### config.mk
export PLATFORM = ihp-sg13g2
export DESIGN_NAME = pc_sequencer
export DESIGN_NICKNAME = d
export VERILOG_FILES = /design/src/rtl/pc_sequencer.sv
export SDC_FILE = /design/constraint.sdc
export NUM_CORES = 1
export LEC_CHECK = 0
export BUFFER_PORTS_ARGS = -buffer_cell sg13g2_buf_2
export CAP_MARGIN = 20
export CORE_AREA = 20 20 129 186
export CTS_CLUSTER_SIZE = 6
export DETAILED_ROUTE_END_ITERATION = 12
export DIE_AREA = 0 0 149 206
export GPL_TIMING_DRIVEN = 0
export PLACE_DENSITY = 0.7
export SLEW_MARGIN = 20
export SYNTH_ARGS = -nofsm -noshare
export SYNTH_HDL_FRONTEND = slang
export SYNTH_SLANG_ARGS = --single-unit
### constraint.sdc
create_clock -name clk -period 2.4 [get_ports clk]
set_input_delay 0.36 -clock clk [delete_from_list [all_inputs] [get_ports clk]]
set_output_delay 0.36 -clock clk [all_outputs]
set_load 0.005 [all_outputs]
### src/rtl/pc_sequencer.sv
// Program-counter sequencer for the fetch path: hold, increment, load, call and
// return, with a small LIFO of return addresses and sticky misuse flags.
module pc_sequencer #(
  parameter int unsigned WIDTH = 16,
  parameter int unsigned DEPTH = 4,
  parameter int unsigned SPW   = 3
) (
  input  logic             clk,
  input  logic             reset,
  input  logic             stall,
  input  logic             load,
  input  logic [WIDTH-1:0] load_addr,
  input  logic             call,
  input  logic [WIDTH-1:0] call_addr,
  input  logic             ret,
  output logic [WIDTH-1:0] pc,
  output logic [SPW-1:0]   sp_level,
  output logic             stack_full,
  output logic             stack_empty,
  output logic             overflow_err,
  output logic             underflow_err
);

  localparam int unsigned AW = (DEPTH > 1) ? $clog2(DEPTH) : 1;

  logic [WIDTH-1:0] stack [DEPTH];

  logic [WIDTH-1:0] inc;
  logic [WIDTH-1:0] pc_nxt;
  logic [SPW-1:0]   sp_nxt;
  logic [SPW-1:0]   sp_dec;
  logic             ovf_nxt;
  logic             unf_nxt;
  logic             push;

  assign stack_full  = (sp_level == SPW'(DEPTH));
  assign stack_empty = (sp_level == SPW'(0));

  // One shared incrementer feeds both the sequential path and the pushed return address.
  assign inc    = pc + WIDTH'(1);
  assign sp_dec = sp_level - SPW'(1);

  // Next-state selection in priority order: stall > ret > call > load > increment.
  always_comb begin
    pc_nxt  = inc;
    sp_nxt  = sp_level;
    ovf_nxt = overflow_err;
    unf_nxt = underflow_err;
    push    = 1'b0;
    if (stall) begin
      pc_nxt = pc;
    end else if (ret) begin
      if (!stack_empty) begin
        pc_nxt = stack[sp_dec[AW-1:0]];
        sp_nxt = sp_dec;
      end else begin
        unf_nxt = 1'b1;
      end
    end else if (call) begin
      if (!stack_full) begin
        push   = 1'b1;
        sp_nxt = sp_level + SPW'(1);
        pc_nxt = call_addr;
      end else begin
        ovf_nxt = 1'b1;
      end
    end else if (load) begin
      pc_nxt = load_addr;
    end
  end

  always_ff @(posedge clk) begin
    if (reset) begin
      pc            <= '0;
      sp_level      <= '0;
      overflow_err  <= 1'b0;
      underflow_err <= 1'b0;
    end else begin
      pc            <= pc_nxt;
      sp_level      <= sp_nxt;
      overflow_err  <= ovf_nxt;
      underflow_err <= unf_nxt;
    end
  end

  // Stack contents carry no reset; only the level counter defines validity.
  always_ff @(posedge clk) begin
    if (!reset && push) begin
      stack[sp_level[AW-1:0]] <= inc;
    end
  end

endmodule

# Yosys cells after proc, flatten, opt, wreduce, memory -nomap -nowiden
# Memories as Yosys holds them, arrays and structs flattened.
# Cells that the tools add are included.
[word_totals] regBits=21 ram_bits=64 in_bits=38 output_inout_bits=23 word_cells=35 mem_count=1
[op_classes] n_addsub=3 n_eq_ne=3 n_mux=15 n_bitwise=2 reduce_logical=7
[memory_table] name="stack" words=4 word_bits=16 read_ports=1 rd_clocked_by_memory_dff=0 wr=1 line_no="26" source="logic [WIDTH-1:0] stack [DEPTH];"
[ops] cell="16-bit 2-to-1 mux" n=5
[ops] cell="16-bit by 1-bit adder with 16-bit output (second input constant)" n=1
[ops] cell="3-bit 2-to-1 mux" n=4
[ops] cell="4-bit AND reduction" n=2
[ops] cell="1-bit 2-to-1 mux" n=6
[ops] cell="2-bit inequality test (second input constant)" n=2
[ops] cell="3-bit by 1-bit adder with 3-bit output (second input constant)" n=1
[ops] cell="3-bit == test (second input constant)" n=1
[ops] cell="3-bit logical NOT" n=1
[ops] cell="3-bit AND reduction" n=1
[ops] cell="3-bit by 1-bit subtractor with 3-bit output (second input constant)" n=1
[ops] cell="1-bit inverter" n=2
[ops] cell="2-bit nonzero test" n=1
[ops] cell="1-bit logical AND" n=1
[ops] cell="1-bit logical NOT" n=1

# Longest topological paths before layout
# Gate-level depths: netlist (run 1).
[depth] ltp_word=8 depth_mapped=10 ltp_nobuf=8

# Least setup slack after synthesis (run 1)
# Ideal clock, no wire load.
[synth_path] path_kind="input port to flip-flop" start="input ret" end="memory stack[2][14]" setup_time_ps=131 arrival_time_ps=1212 t_required_ps=2269 path_slack_ps=1057 path_stages=7 path_buffers=3 cell_sequence="buf_2 > nor2_2 > nand2_1 > or4_1 > buf_1 > buf_1 > o21ai_1"
[synth_via] elab_chain_len=5
[synth_lines] element="start, declared" line_no="15" source="input logic ret,"
[synth_lines] element="1-bit 2-to-1 mux" line_no="52" source="end else if (ret) begin"
[synth_lines] element="1-bit 2-to-1 mux" line_no="50" source="if (stall) begin"
[synth_lines] element="1-bit logical AND" line_no="88" source="if (!reset && push) begin"
[synth_lines] element="1-bit 2-to-1 mux" line_no="88"
[synth_lines] element="1-bit 2-to-1 mux (not written as such)" line_no="89" source="stack[sp_level[AW-1:0]] <= inc;"
[synth_lines] element="end, declared" line_no="26"
# No other way between the ends.

# Final worst setup path (run 1)
[layout_path] start="register sp_level[0]" end="output stack_full"
[layout_via] elab_chain_len=1
[layout_lines] element="start, declared" line_no="17" source="output logic [SPW-1:0] sp_level,"
[layout_lines] element="start signal, assigned" line_no="80" source="sp_level <= sp_nxt;"
[layout_lines] element="3-bit == test" line_no="36" source="assign stack_full = (sp_level == SPW'(DEPTH));"
[layout_lines] element="end, declared" line_no="18" source="output logic stack_full,"
# No other way between the ends.

==> impl_metrics.tcl, run 1 <==
set metrics [dict create \
    status "finished with violations" \
    violations "max-fanout violations" \
    place.gp.congestion 0.4846 \
    muxShareOfSynthArea 0.06811 \
    tapCellCount 0 \
    crit_path_max_fanout 8 \
    clock-root-buffer "buf_8" \
    post-synth-top-count-cell "dfrbpq_1" \
    max_cap_viol_count 0 \
    grt_pass1_wl_mm 31.39 \
    synth_comb_area_leader "simple AND/OR/NAND/NOR gates" \
    cts_setup_buffers 0 \
    cts.sinks 85 \
    cts_max_path_buffers 2 \
    cts_buffers 17 \
    grt_usage 0.09470 \
    nNetsFinal 752 \
    topRoutingLayerUsed "Metal5" \
    synth-compound-area-share 0.1730 \
    dpl-instance-area_um2 10000 \
    min_period_ns 2.077 \
    grt_pass1_vias 4393 \
    worst_setup_path_end_kind "primary output" \
    io_pins 61 \
    ys_types 36 \
    grt_start_max_net_pins 17 \
    synth-xor-area-share 0.03185 \
    drv_fanout 1 \
    area_growth_pct 24.87 \
    drt_iter0_markers 360 \
    floorplan.initialDensity 0.4910 \
    clk_pin_slew_ns 0.03 \
    drc 0 \
    rsz0062_at_grt "no" \
    required_ns 2.04 \
    synth_top_area_frac 0.4810 \
    coreArea_um2 17630 \
    finalHoldViolCount 0 \
    timing.setup.tns_ns 0 \
    antenna_left 0 \
    final_cell_area_um2 10810 \
    yosysWarnings 1 \
    synth-simple-area-share 0.1930 \
    worstPathCellList "buf_2 -> nor2_2 -> nand2_2 -> inv_1 -> buf_2 -> buf_1 -> buf_2" \
    setup_viol 0 \
    cts_resized 0 \
    die_w_um 149 \
    period_share 0.8654 \
    finClkSkew_ns 0.004355 \
    crit_family "buffers and inverters" \
    finalPower_mw 4.216 \
    antenna_found_initial 0 \
    path_buf_inv 5 \
    crit_slowest_cell "nand2_2" \
    powerDensity_nw_per_um2 389.9 \
    synth_top_cell_by_area "dfrbpq_1" \
    syn_area_um2 8658 \
    diodes 0 \
    ir_drop_mv 6.782 \
    synth.area.top_cells "dfrbpq_1 (48%), o21ai_1 (7.4%), mux4_1 (6.6%)" \
    arrival_ns 1.72 \
    wl_metal4_mm 1.434 \
    crit_type "reg2out" \
    slowest_delay_ns 0.21 \
    yosys_register_bits 85 \
    synthFlopType "dfrbpq_1" \
    ctsHtreeMaxLevel 4 \
    cp-start-kind "register" \
    leakagePower_nw 484.7 \
    relSlewSlack 0.8408 \
    postCtsHoldBufs 0 \
    num_vias 4547 \
    synthTopCellsByCount "dfrbpq_1 (85), nand2_1 (73), o21ai_1 (71)" \
    syn_inst 524 \
    wl_per_cell_um 29.37 \
    drtPass1Iterations 4 \
    yosysSeqAreaShare 0.4810 \
    cp_common_cell "buf_2" \
    fmax_mhz 481.5 \
    dr_wl_metal3_mm 8.675 \
    hold_class "reg2reg" \
    drive_above_1_share 0.1369 \
    die_area_um2 30690 \
    cts_tree "built" \
    clk_latency_ns 0.29 \
    port_buffers 57 \
    die_h_um 206 \
    num_rows 43 \
    globalRouteOverflowTotal 0 \
    routed_wl_mm 21.23 \
    avgSynthCellArea_um2 16.52 \
    tightest_slew_ns 0.3992 \
    maxSlewViolCount 0 \
    via_per_inst 6.289 \
    dp_hpwl_mm 16.80 \
    wirelength_metal2_mm 11.12 \
]
path summary, 6_finish.rpt:
check             slack [ns]  depth (start not counted)                startpoint                     to
hold reg to reg         0.28                          2     stack[0][3]$_DFFE_PP_  stack[0][3]$_DFFE_PP_
setup / recovery        0.32                          7  sp_level[0]$_SDFFE_PP0P_             stack_full
setup reg to reg        0.35                          8  sp_level[0]$_SDFFE_PP0P_     pc[3]$_SDFFE_PP0N_
hold / removal          0.28                          2     stack[0][3]$_DFFE_PP_  stack[0][3]$_DFFE_PP_
tightest hold or removal path: cells and delay by family, from the launching register on:
kind             cells  cell delay (ns)
flip-flops           1             0.17
AO/OA/AOI/OAI        1             0.04
AND/OR/NAND/NOR      1             0.04
layer usage:
metal,vias to the layer above,track usage
Metal5,-,0
Metal4,2,0.005406
Metal3,223,0.1346
Metal2,2101,0.2530
Metal1,2221,-
report_power, final:
group / total (mW) / switching, mW / internal [mW]
logic: 0.523 / 0.292 / 0.231
registers: 2.21 / 0.0666 / 2.14
clock network: 1.48 / 0.470 / 1.01
total: 4.22 / 0.829 / 3.39
state kept, by name, indices dropped and copies added (netlist names):
register	count
pc	16
underflow_err	1
overflow_err	1
stack	64
sp_level	3
placed cells by master, fill, tap and decap left out, types with 3 or more instances in the layout:
master	n
buf_2	68
nand2b_1	20
xnor2_1	11
tiehi	85
nand4_1	4
dfrbpq_1	85
a21oi_1	49
nand2_1	73
buf_8	3
nand3_1	6
nor3_2	3
buf_16	16
o21ai_1	71
a221oi_1	10
nor2_2	3
nor3_1	9
and2_1	17
mux4_1	15
a22oi_1	15
nor2_1	34
buf_1	58
or3_1	3
nor2b_1	6
a21o_1	8
xor2_1	8
inv_1	27
per-stage QoR:
step,utilization,hold slack [ns],cells,worst slack (ns)
after floorplan,-,0.2604,608,1.057
after global placement,0.5550,0.2702,665,0.5858
after detailed placement,0.5673,0.2754,695,0.3191
after CTS,0.6132,0.2834,723,0.3226
after global routing,0.6132,0.2965,723,0.2329
final,0.6132,0.2826,723,0.3231
cell families (layout without fill, tap and decap cells):
logic type / count (synthesis) / count (layout)
xor+xnor: 19 / 19
compound gates: 153 / 153
mux: 16 / 16
simple gates: 192 / 192
flops: 85 / 85
buf+inv: 58 / 173
other cells: 1 / 85
area by class of cell:
| class | instances | area, um^2 |
|---|---|---|
| fillers | 943 | 6820 |
| flip-flops and latches | 85 | 4164 |
| multi-input cells | 380 | 4035 |
| clock buffers | 17 | 749.3 |
| repair buffers | 87 | 734.8 |
| tie cells | 85 | 616.9 |
| plain buffers | 42 | 364.7 |
| inverters | 16 | 87.09 |
| clock inverters | 11 | 59.88 |
Power figures use the tool's default switching activity.
==> run 2, diff against run 1 <==
Settings changed: PLACE_DENSITY 0.7 to 0.77.
==> run 2 against run 1 <==
  * Final area unchanged
  * Flip-flop and latch count stayed put
  * Critical endpoint is now pc[3]$_SDFFE_PP0N_
  * Worst setup slack better by 0.038 ns
  * The run still ends with max-fanout violations unresolved
  * Combinational power up 1%
  * Highest routed layer unchanged
  * Clock power is essentially flat
  * Die area stayed put
  * Final cell count stayed put
  * Critical path type is now reg2reg
  * Maximum frequency rose by 1.9%
  * First-iteration DRC count fell by 0.83%
==> impl_metrics.tcl, run 2 (synthesized netlist as in run 1, its figures left out) <==
set metrics [dict create \
    cts.sinks 85 \
    nNetsFinal 752 \
    worstRegToRegCells 8 \
    crit_start "sp_level[0]$_SDFFE_PP0P_" \
    drtPass1Iterations 7 \
    cts_resized 0 \
    grt_pass1_vias 4464 \
    num_vias 4844 \
    largest_reg_flops 64 \
    globalRouteOverflowTotal 0 \
    clock-root-buffer "buf_8" \
    leakagePower_nw 489.4 \
    whs_path_depth 2 \
    violations "max-fanout violations" \
    finClkSkew_ns 0.006844 \
    area_growth_pct 24.87 \
    grt_start_max_net_pins 17 \
    hold_start "stack[0][3]$_DFFE_PP_" \
    postCtsHoldBufs 0 \
    place.gp.congestion 0.5092 \
    maxSlewViolCount 0 \
    dpl-instance-area_um2 10000 \
    layout_common_cells "dfrbpq_1 (85), tiehi (85), nand2_1 (73)" \
    arrival_ns 2.21 \
    required_ns 2.57 \
    relSlewSlack 0.8368 \
    final_cell_area_um2 10810 \
    coreArea_um2 17630 \
    num_rows 43 \
    grt_usage 0.09795 \
    clk_pin_slew_ns 0.03 \
    period_share 0.8497 \
    wl_per_cell_um 30.31 \
    crit_type "reg2reg" \
    finalPower_mw 4.221 \
    floorplan.initialDensity 0.4910 \
    tightest_slew_ns 0.4092 \
    powerDensity_nw_per_um2 390.4 \
    r2r_start "sp_level[0]$_SDFFE_PP0P_" \
    port_buffers 57 \
    cts_buffers 17 \
    dp_hpwl_mm 17.27 \
    setup_viol 0 \
    drc 0 \
    tapCellCount 0 \
    drv_fanout 1 \
    ir_drop_mv 5.956 \
    finalHoldViolCount 0 \
    hold_class "reg2reg" \
    die_w_um 149 \
    routed_wl_mm 21.92 \
    ctsHtreeMaxLevel 4 \
    via_per_inst 6.700 \
    antenna_left 0 \
    min_period_ns 2.039 \
    status "finished with violations" \
    cts_max_path_buffers 2 \
    drive_above_1_share 0.1369 \
    clk_latency_ns 0.30 \
    drt_iter0_markers 357 \
    max_cap_viol_count 0 \
    fmax_mhz 490.4 \
    timing.setup.tns_ns 0 \
    diodes 0 \
    crit_path_max_fanout 8 \
    die_area_um2 30690 \
    rsz0062_at_grt "no" \
    grt_pass1_wl_mm 32.57 \
    worst_setup_path_end_kind "register" \
    cts_tree "built" \
    die_h_um 206 \
    cp-start-kind "register" \
    io_pins 61 \
    cts_setup_buffers 0 \
    antenna_found_initial 0 \
]
==> run 2: cell counts in the layout (fill, tap and decap cells not counted) <==
No cell type changed its count.
==> run 2: cell type report <==
type | count | area (um^2)
plain buffers | 42 | 364.7
clock buffers | 17 | 749.3
clock inverters | 11 | 59.88
fillers | 916 | 6820
inverters | 16 | 87.09
multi-input cells | 380 | 4035
flip-flops and latches | 85 | 4164
tie cells | 85 | 616.9
repair buffers | 87 | 734.8
==> run 2: worst max-delay path, cell delays in order (launching register included) <==
cell and delay [ns]:
dfrbpq_1 0.18, buf_2 0.15, buf_2 0.16, buf_1 0.25
buf_2 0.20, buf_1 0.35, mux4_1 0.32, a221oi_1 0.19
a21oi_1 0.09
==> run 2: metrics by stage <==
stage,hold slack [ns],cells,utilization,setup WS (ns)
2_1_floorplan,0.2604,608,-,1.057
3_3_place_gp,0.2718,665,0.5550,0.5966
3_5_place_dp,0.2737,695,0.5673,0.3632
4_1_cts,0.2675,723,0.6132,0.3702
5_1_grt,0.2724,723,0.6132,0.2770
6_report,0.2846,723,0.6132,0.3608
==> run 2: report_power, final <==
group | total (mW) | switching [mW] | internal [mW]
combinational | 0.530 | 0.298 | 0.231
clock | 1.48 | 0.466 | 1.01
sequential | 2.21 | 0.0686 | 2.14
==> run 2: per-layer routing <==
layer | global-route usage | vias to the layer above | wire [um]
Metal5 | 0 | - | 13
Metal4 | 0.008109 | 2 | 1859
Metal3 | 0.1303 | 273 | 8524
Metal2 | 0.2708 | 2341 | 11520
Metal1 | - | 2228 | -
==> run 2: path summary, 6_finish.rpt <==
kind	endpoint	slack, ns
setup / recovery	pc[3]$_SDFFE_PP0N_	0.36
hold / removal	stack[0][3]$_DFFE_PP_	0.28
setup reg to reg	pc[3]$_SDFFE_PP0N_	0.36
hold reg to reg	stack[0][3]$_DFFE_PP_	0.28
==> run 3, diff against run 2 <==
Settings changed: PLACE_DENSITY 0.77 to 0.8.
Clock period 2.4 ns to 1.8 ns, I/O delays scaled along.
==> run 3 against run 2 <==
  * The flow still finishes with violations (max-fanout violations)
  * Via count hardly changed
  * Flip-flop and latch count did not move
  * Combinational power grew 34%
  * Register-to-register slack got worse by 0.25 ns
  * Critical endpoint is now stack[0][8]$_DFFE_PP_
  * Critical path depth increased by 3
  * Wire length fell by 0.34%
  * Die area unchanged
  * Worst setup slack lost 0.27 ns
  * Hold slack worse by 0.067 ns
  * Power is 33% higher
  * Sequential power up 33%
  * Core utilization grew 0.37 points
==> impl_metrics.tcl, run 3 (synthesized netlist as in run 1, its figures left out) <==
set metrics [dict create \
    floorplan.initialDensity 0.4910 \
    die_h_um 206 \
    die_w_um 149 \
    final_cell_area_um2 10880 \
    hold_class "in2reg" \
    place.gp.congestion 0.5129 \
    setup_viol 0 \
    crit_path_max_fanout 8 \
    crit_start "ret" \
    powerDensity_nw_per_um2 517.0 \
    period_share 0.9515 \
    worstRegToRegCells 8 \
    finClkSkew_ns 0.004414 \
    routed_wl_mm 21.84 \
    crit_family "simple AND/OR/NAND/NOR gates" \
    r2r-end "pc[3]$_SDFFE_PP0N_" \
    relSlewSlack 0.8431 \
    grt_start_max_net_pins 17 \
    cts.sinks 85 \
    path_buf_inv 5 \
    antenna_left 0 \
    num_rows 43 \
    arrival_ns 1.87 \
    nNetsFinal 755 \
    whs_path_depth 3 \
    postCtsHoldBufs 0 \
    fmax_mhz 583.9 \
    clk_pin_slew_ns 0.03 \
    globalRouteOverflowTotal 0 \
    diodes 0 \
    worstPathCellList "buf_2 -> nor2_2 -> buf_1 -> nand2_1 -> nor2_2 -> nand3b_1 -> buf_2 -> buf_2 -> buf_1 -> nand2_1 -> o21ai_1" \
    area_growth_pct 25.63 \
    cts_max_path_buffers 2 \
    antenna_found_initial 0 \
    max_cap_viol_count 0 \
    drv_fanout 1 \
    cts_tree "built" \
    largest_reg_flops 64 \
    dpl-instance-area_um2 10000 \
    via_per_inst 6.675 \
    fillCellCount 918 \
    port_buffers 57 \
    drc 0 \
    drtPass1Iterations 5 \
    layout_common_cells "dfrbpq_1 (85), tiehi (85), buf_2 (78)" \
    rrSetupSlack_ns 0.11 \
    drive_above_1_share 0.1543 \
    timing.setup.tns_ns 0 \
    slowest_delay_ns 0.24 \
    clock-root-buffer "buf_8" \
    worst_setup_path_end_kind "register" \
    required_ns 1.96 \
    grt_pass1_vias 4487 \
    wl_per_cell_um 30.09 \
    tightest_slew_ns 0.3934 \
    cp_common_cell "buf_2" \
    clk_latency_ns 0.30 \
    ir_drop_mv 5.030 \
    num_vias 4846 \
    drt_iter0_markers 445 \
    use_metal2 0.2655 \
    finalHoldViolCount 0 \
    grt_pass1_wl_mm 32.02 \
    leakagePower_nw 485.0 \
    tapCellCount 0 \
    critPathCapture "stack[0][8]$_DFFE_PP_" \
    grt-busiest-layer "Metal2" \
    maxSlewViolCount 0 \
    dp_hpwl_mm 17.12 \
    grt_usage 0.09660 \
    crit_type "in2reg" \
    metal4_usage 0.01291 \
    ctsHtreeMaxLevel 4 \
    violations "max-fanout violations" \
    die_area_um2 30690 \
    cp-start-kind "input port" \
    crit_slowest_cell "nand2_1" \
    cts_buffers 17 \
    r2r_start "sp_level[0]$_SDFFE_PP0P_" \
    path_depth 11 \
    status "finished with violations" \
    min_period_ns 1.713 \
    io_pins 61 \
    coreArea_um2 17630 \
    grt_util_metal3 0.1259 \
]
==> run 3: cell count changes in the layout (fill, tap and decap cells not counted), sizes merged <==
cell and change:
buf +3
==> run 3: through the flow <==
step	instances	util	setup slack, ns	hold WS (ns)	power [mW]
2_1_floorplan	608	-	0.4589	0.2604	3.404
3_5_place_dp	695	0.5673	-0.1832	0.2737	3.655
6_report	726	0.6169	0.08735	0.2173	5.623
3_3_place_gp	665	0.5550	0.1042	0.2719	3.597
5_1_grt	726	0.6169	-0.008538	0.2000	5.782
4_1_cts	725	0.6143	0.05021	0.1909	5.624
==> run 3: layout make-up <==
| cell class | count | area [um^2] | share of cell area |
|---|---|---|---|
| buffer | 42 | 364.7 | 0.03353 |
| clock buffer | 17 | 749.3 | 0.06889 |
| clock inverter | 11 | 59.88 | 0.005505 |
| inverter | 16 | 87.09 | 0.008007 |
| multi-input combinational | 380 | 4046 | 0.3720 |
| sequential | 85 | 4164 | 0.3828 |
| tie | 85 | 616.9 | 0.05671 |
| timing repair buffer | 90 | 789.3 | 0.07256 |
==> run 3: how the worst min path moves through the flow <==
stage                         startpoint                        end  slack [ns]
2_1_floorplan     stack[2][14]$_DFFE_PP_     stack[2][14]$_DFFE_PP_        0.26
3_3_place_gp       stack[2][5]$_DFFE_PP_      stack[2][5]$_DFFE_PP_        0.27
3_5_place_dp   overflow_err$_SDFFE_PP0P_  overflow_err$_SDFFE_PP0P_        0.27
4_1_cts                     load_addr[5]         pc[5]$_SDFFE_PP0N_        0.19
5_1_grt                     load_addr[5]         pc[5]$_SDFFE_PP0N_        0.20
6_report                    load_addr[5]         pc[5]$_SDFFE_PP0N_        0.22
==> run 3: what timing repair did <==
action / in CTS / in global routing
setup buffers: 2 / 1
setup endpoints to repair: 22 / 23
pin swaps: 2 / 1
hold endpoints to repair: 0 / 0
gates resized for setup: 2 / 10
==> run 3: power by group <==
part	internal, mW	switching (mW)
sequential	2.86	0.0910
clock	1.35	0.614
combinational	0.314	0.396
==> run 3: tightest hold or removal path: cells and delay by family <==
kind | cells | cell delay (ns)
AOI/OAI and AO/OA | 2 | 0.12
buffers and inverters | 1 | 0.05
==> run 3: per-layer routing <==
layer | wire [um] | share of wire
Metal2 | 10670 | 0.49
Metal4 | 2866 | 0.13
Metal5 | 103 | 0.0047
Metal3 | 8204 | 0.38
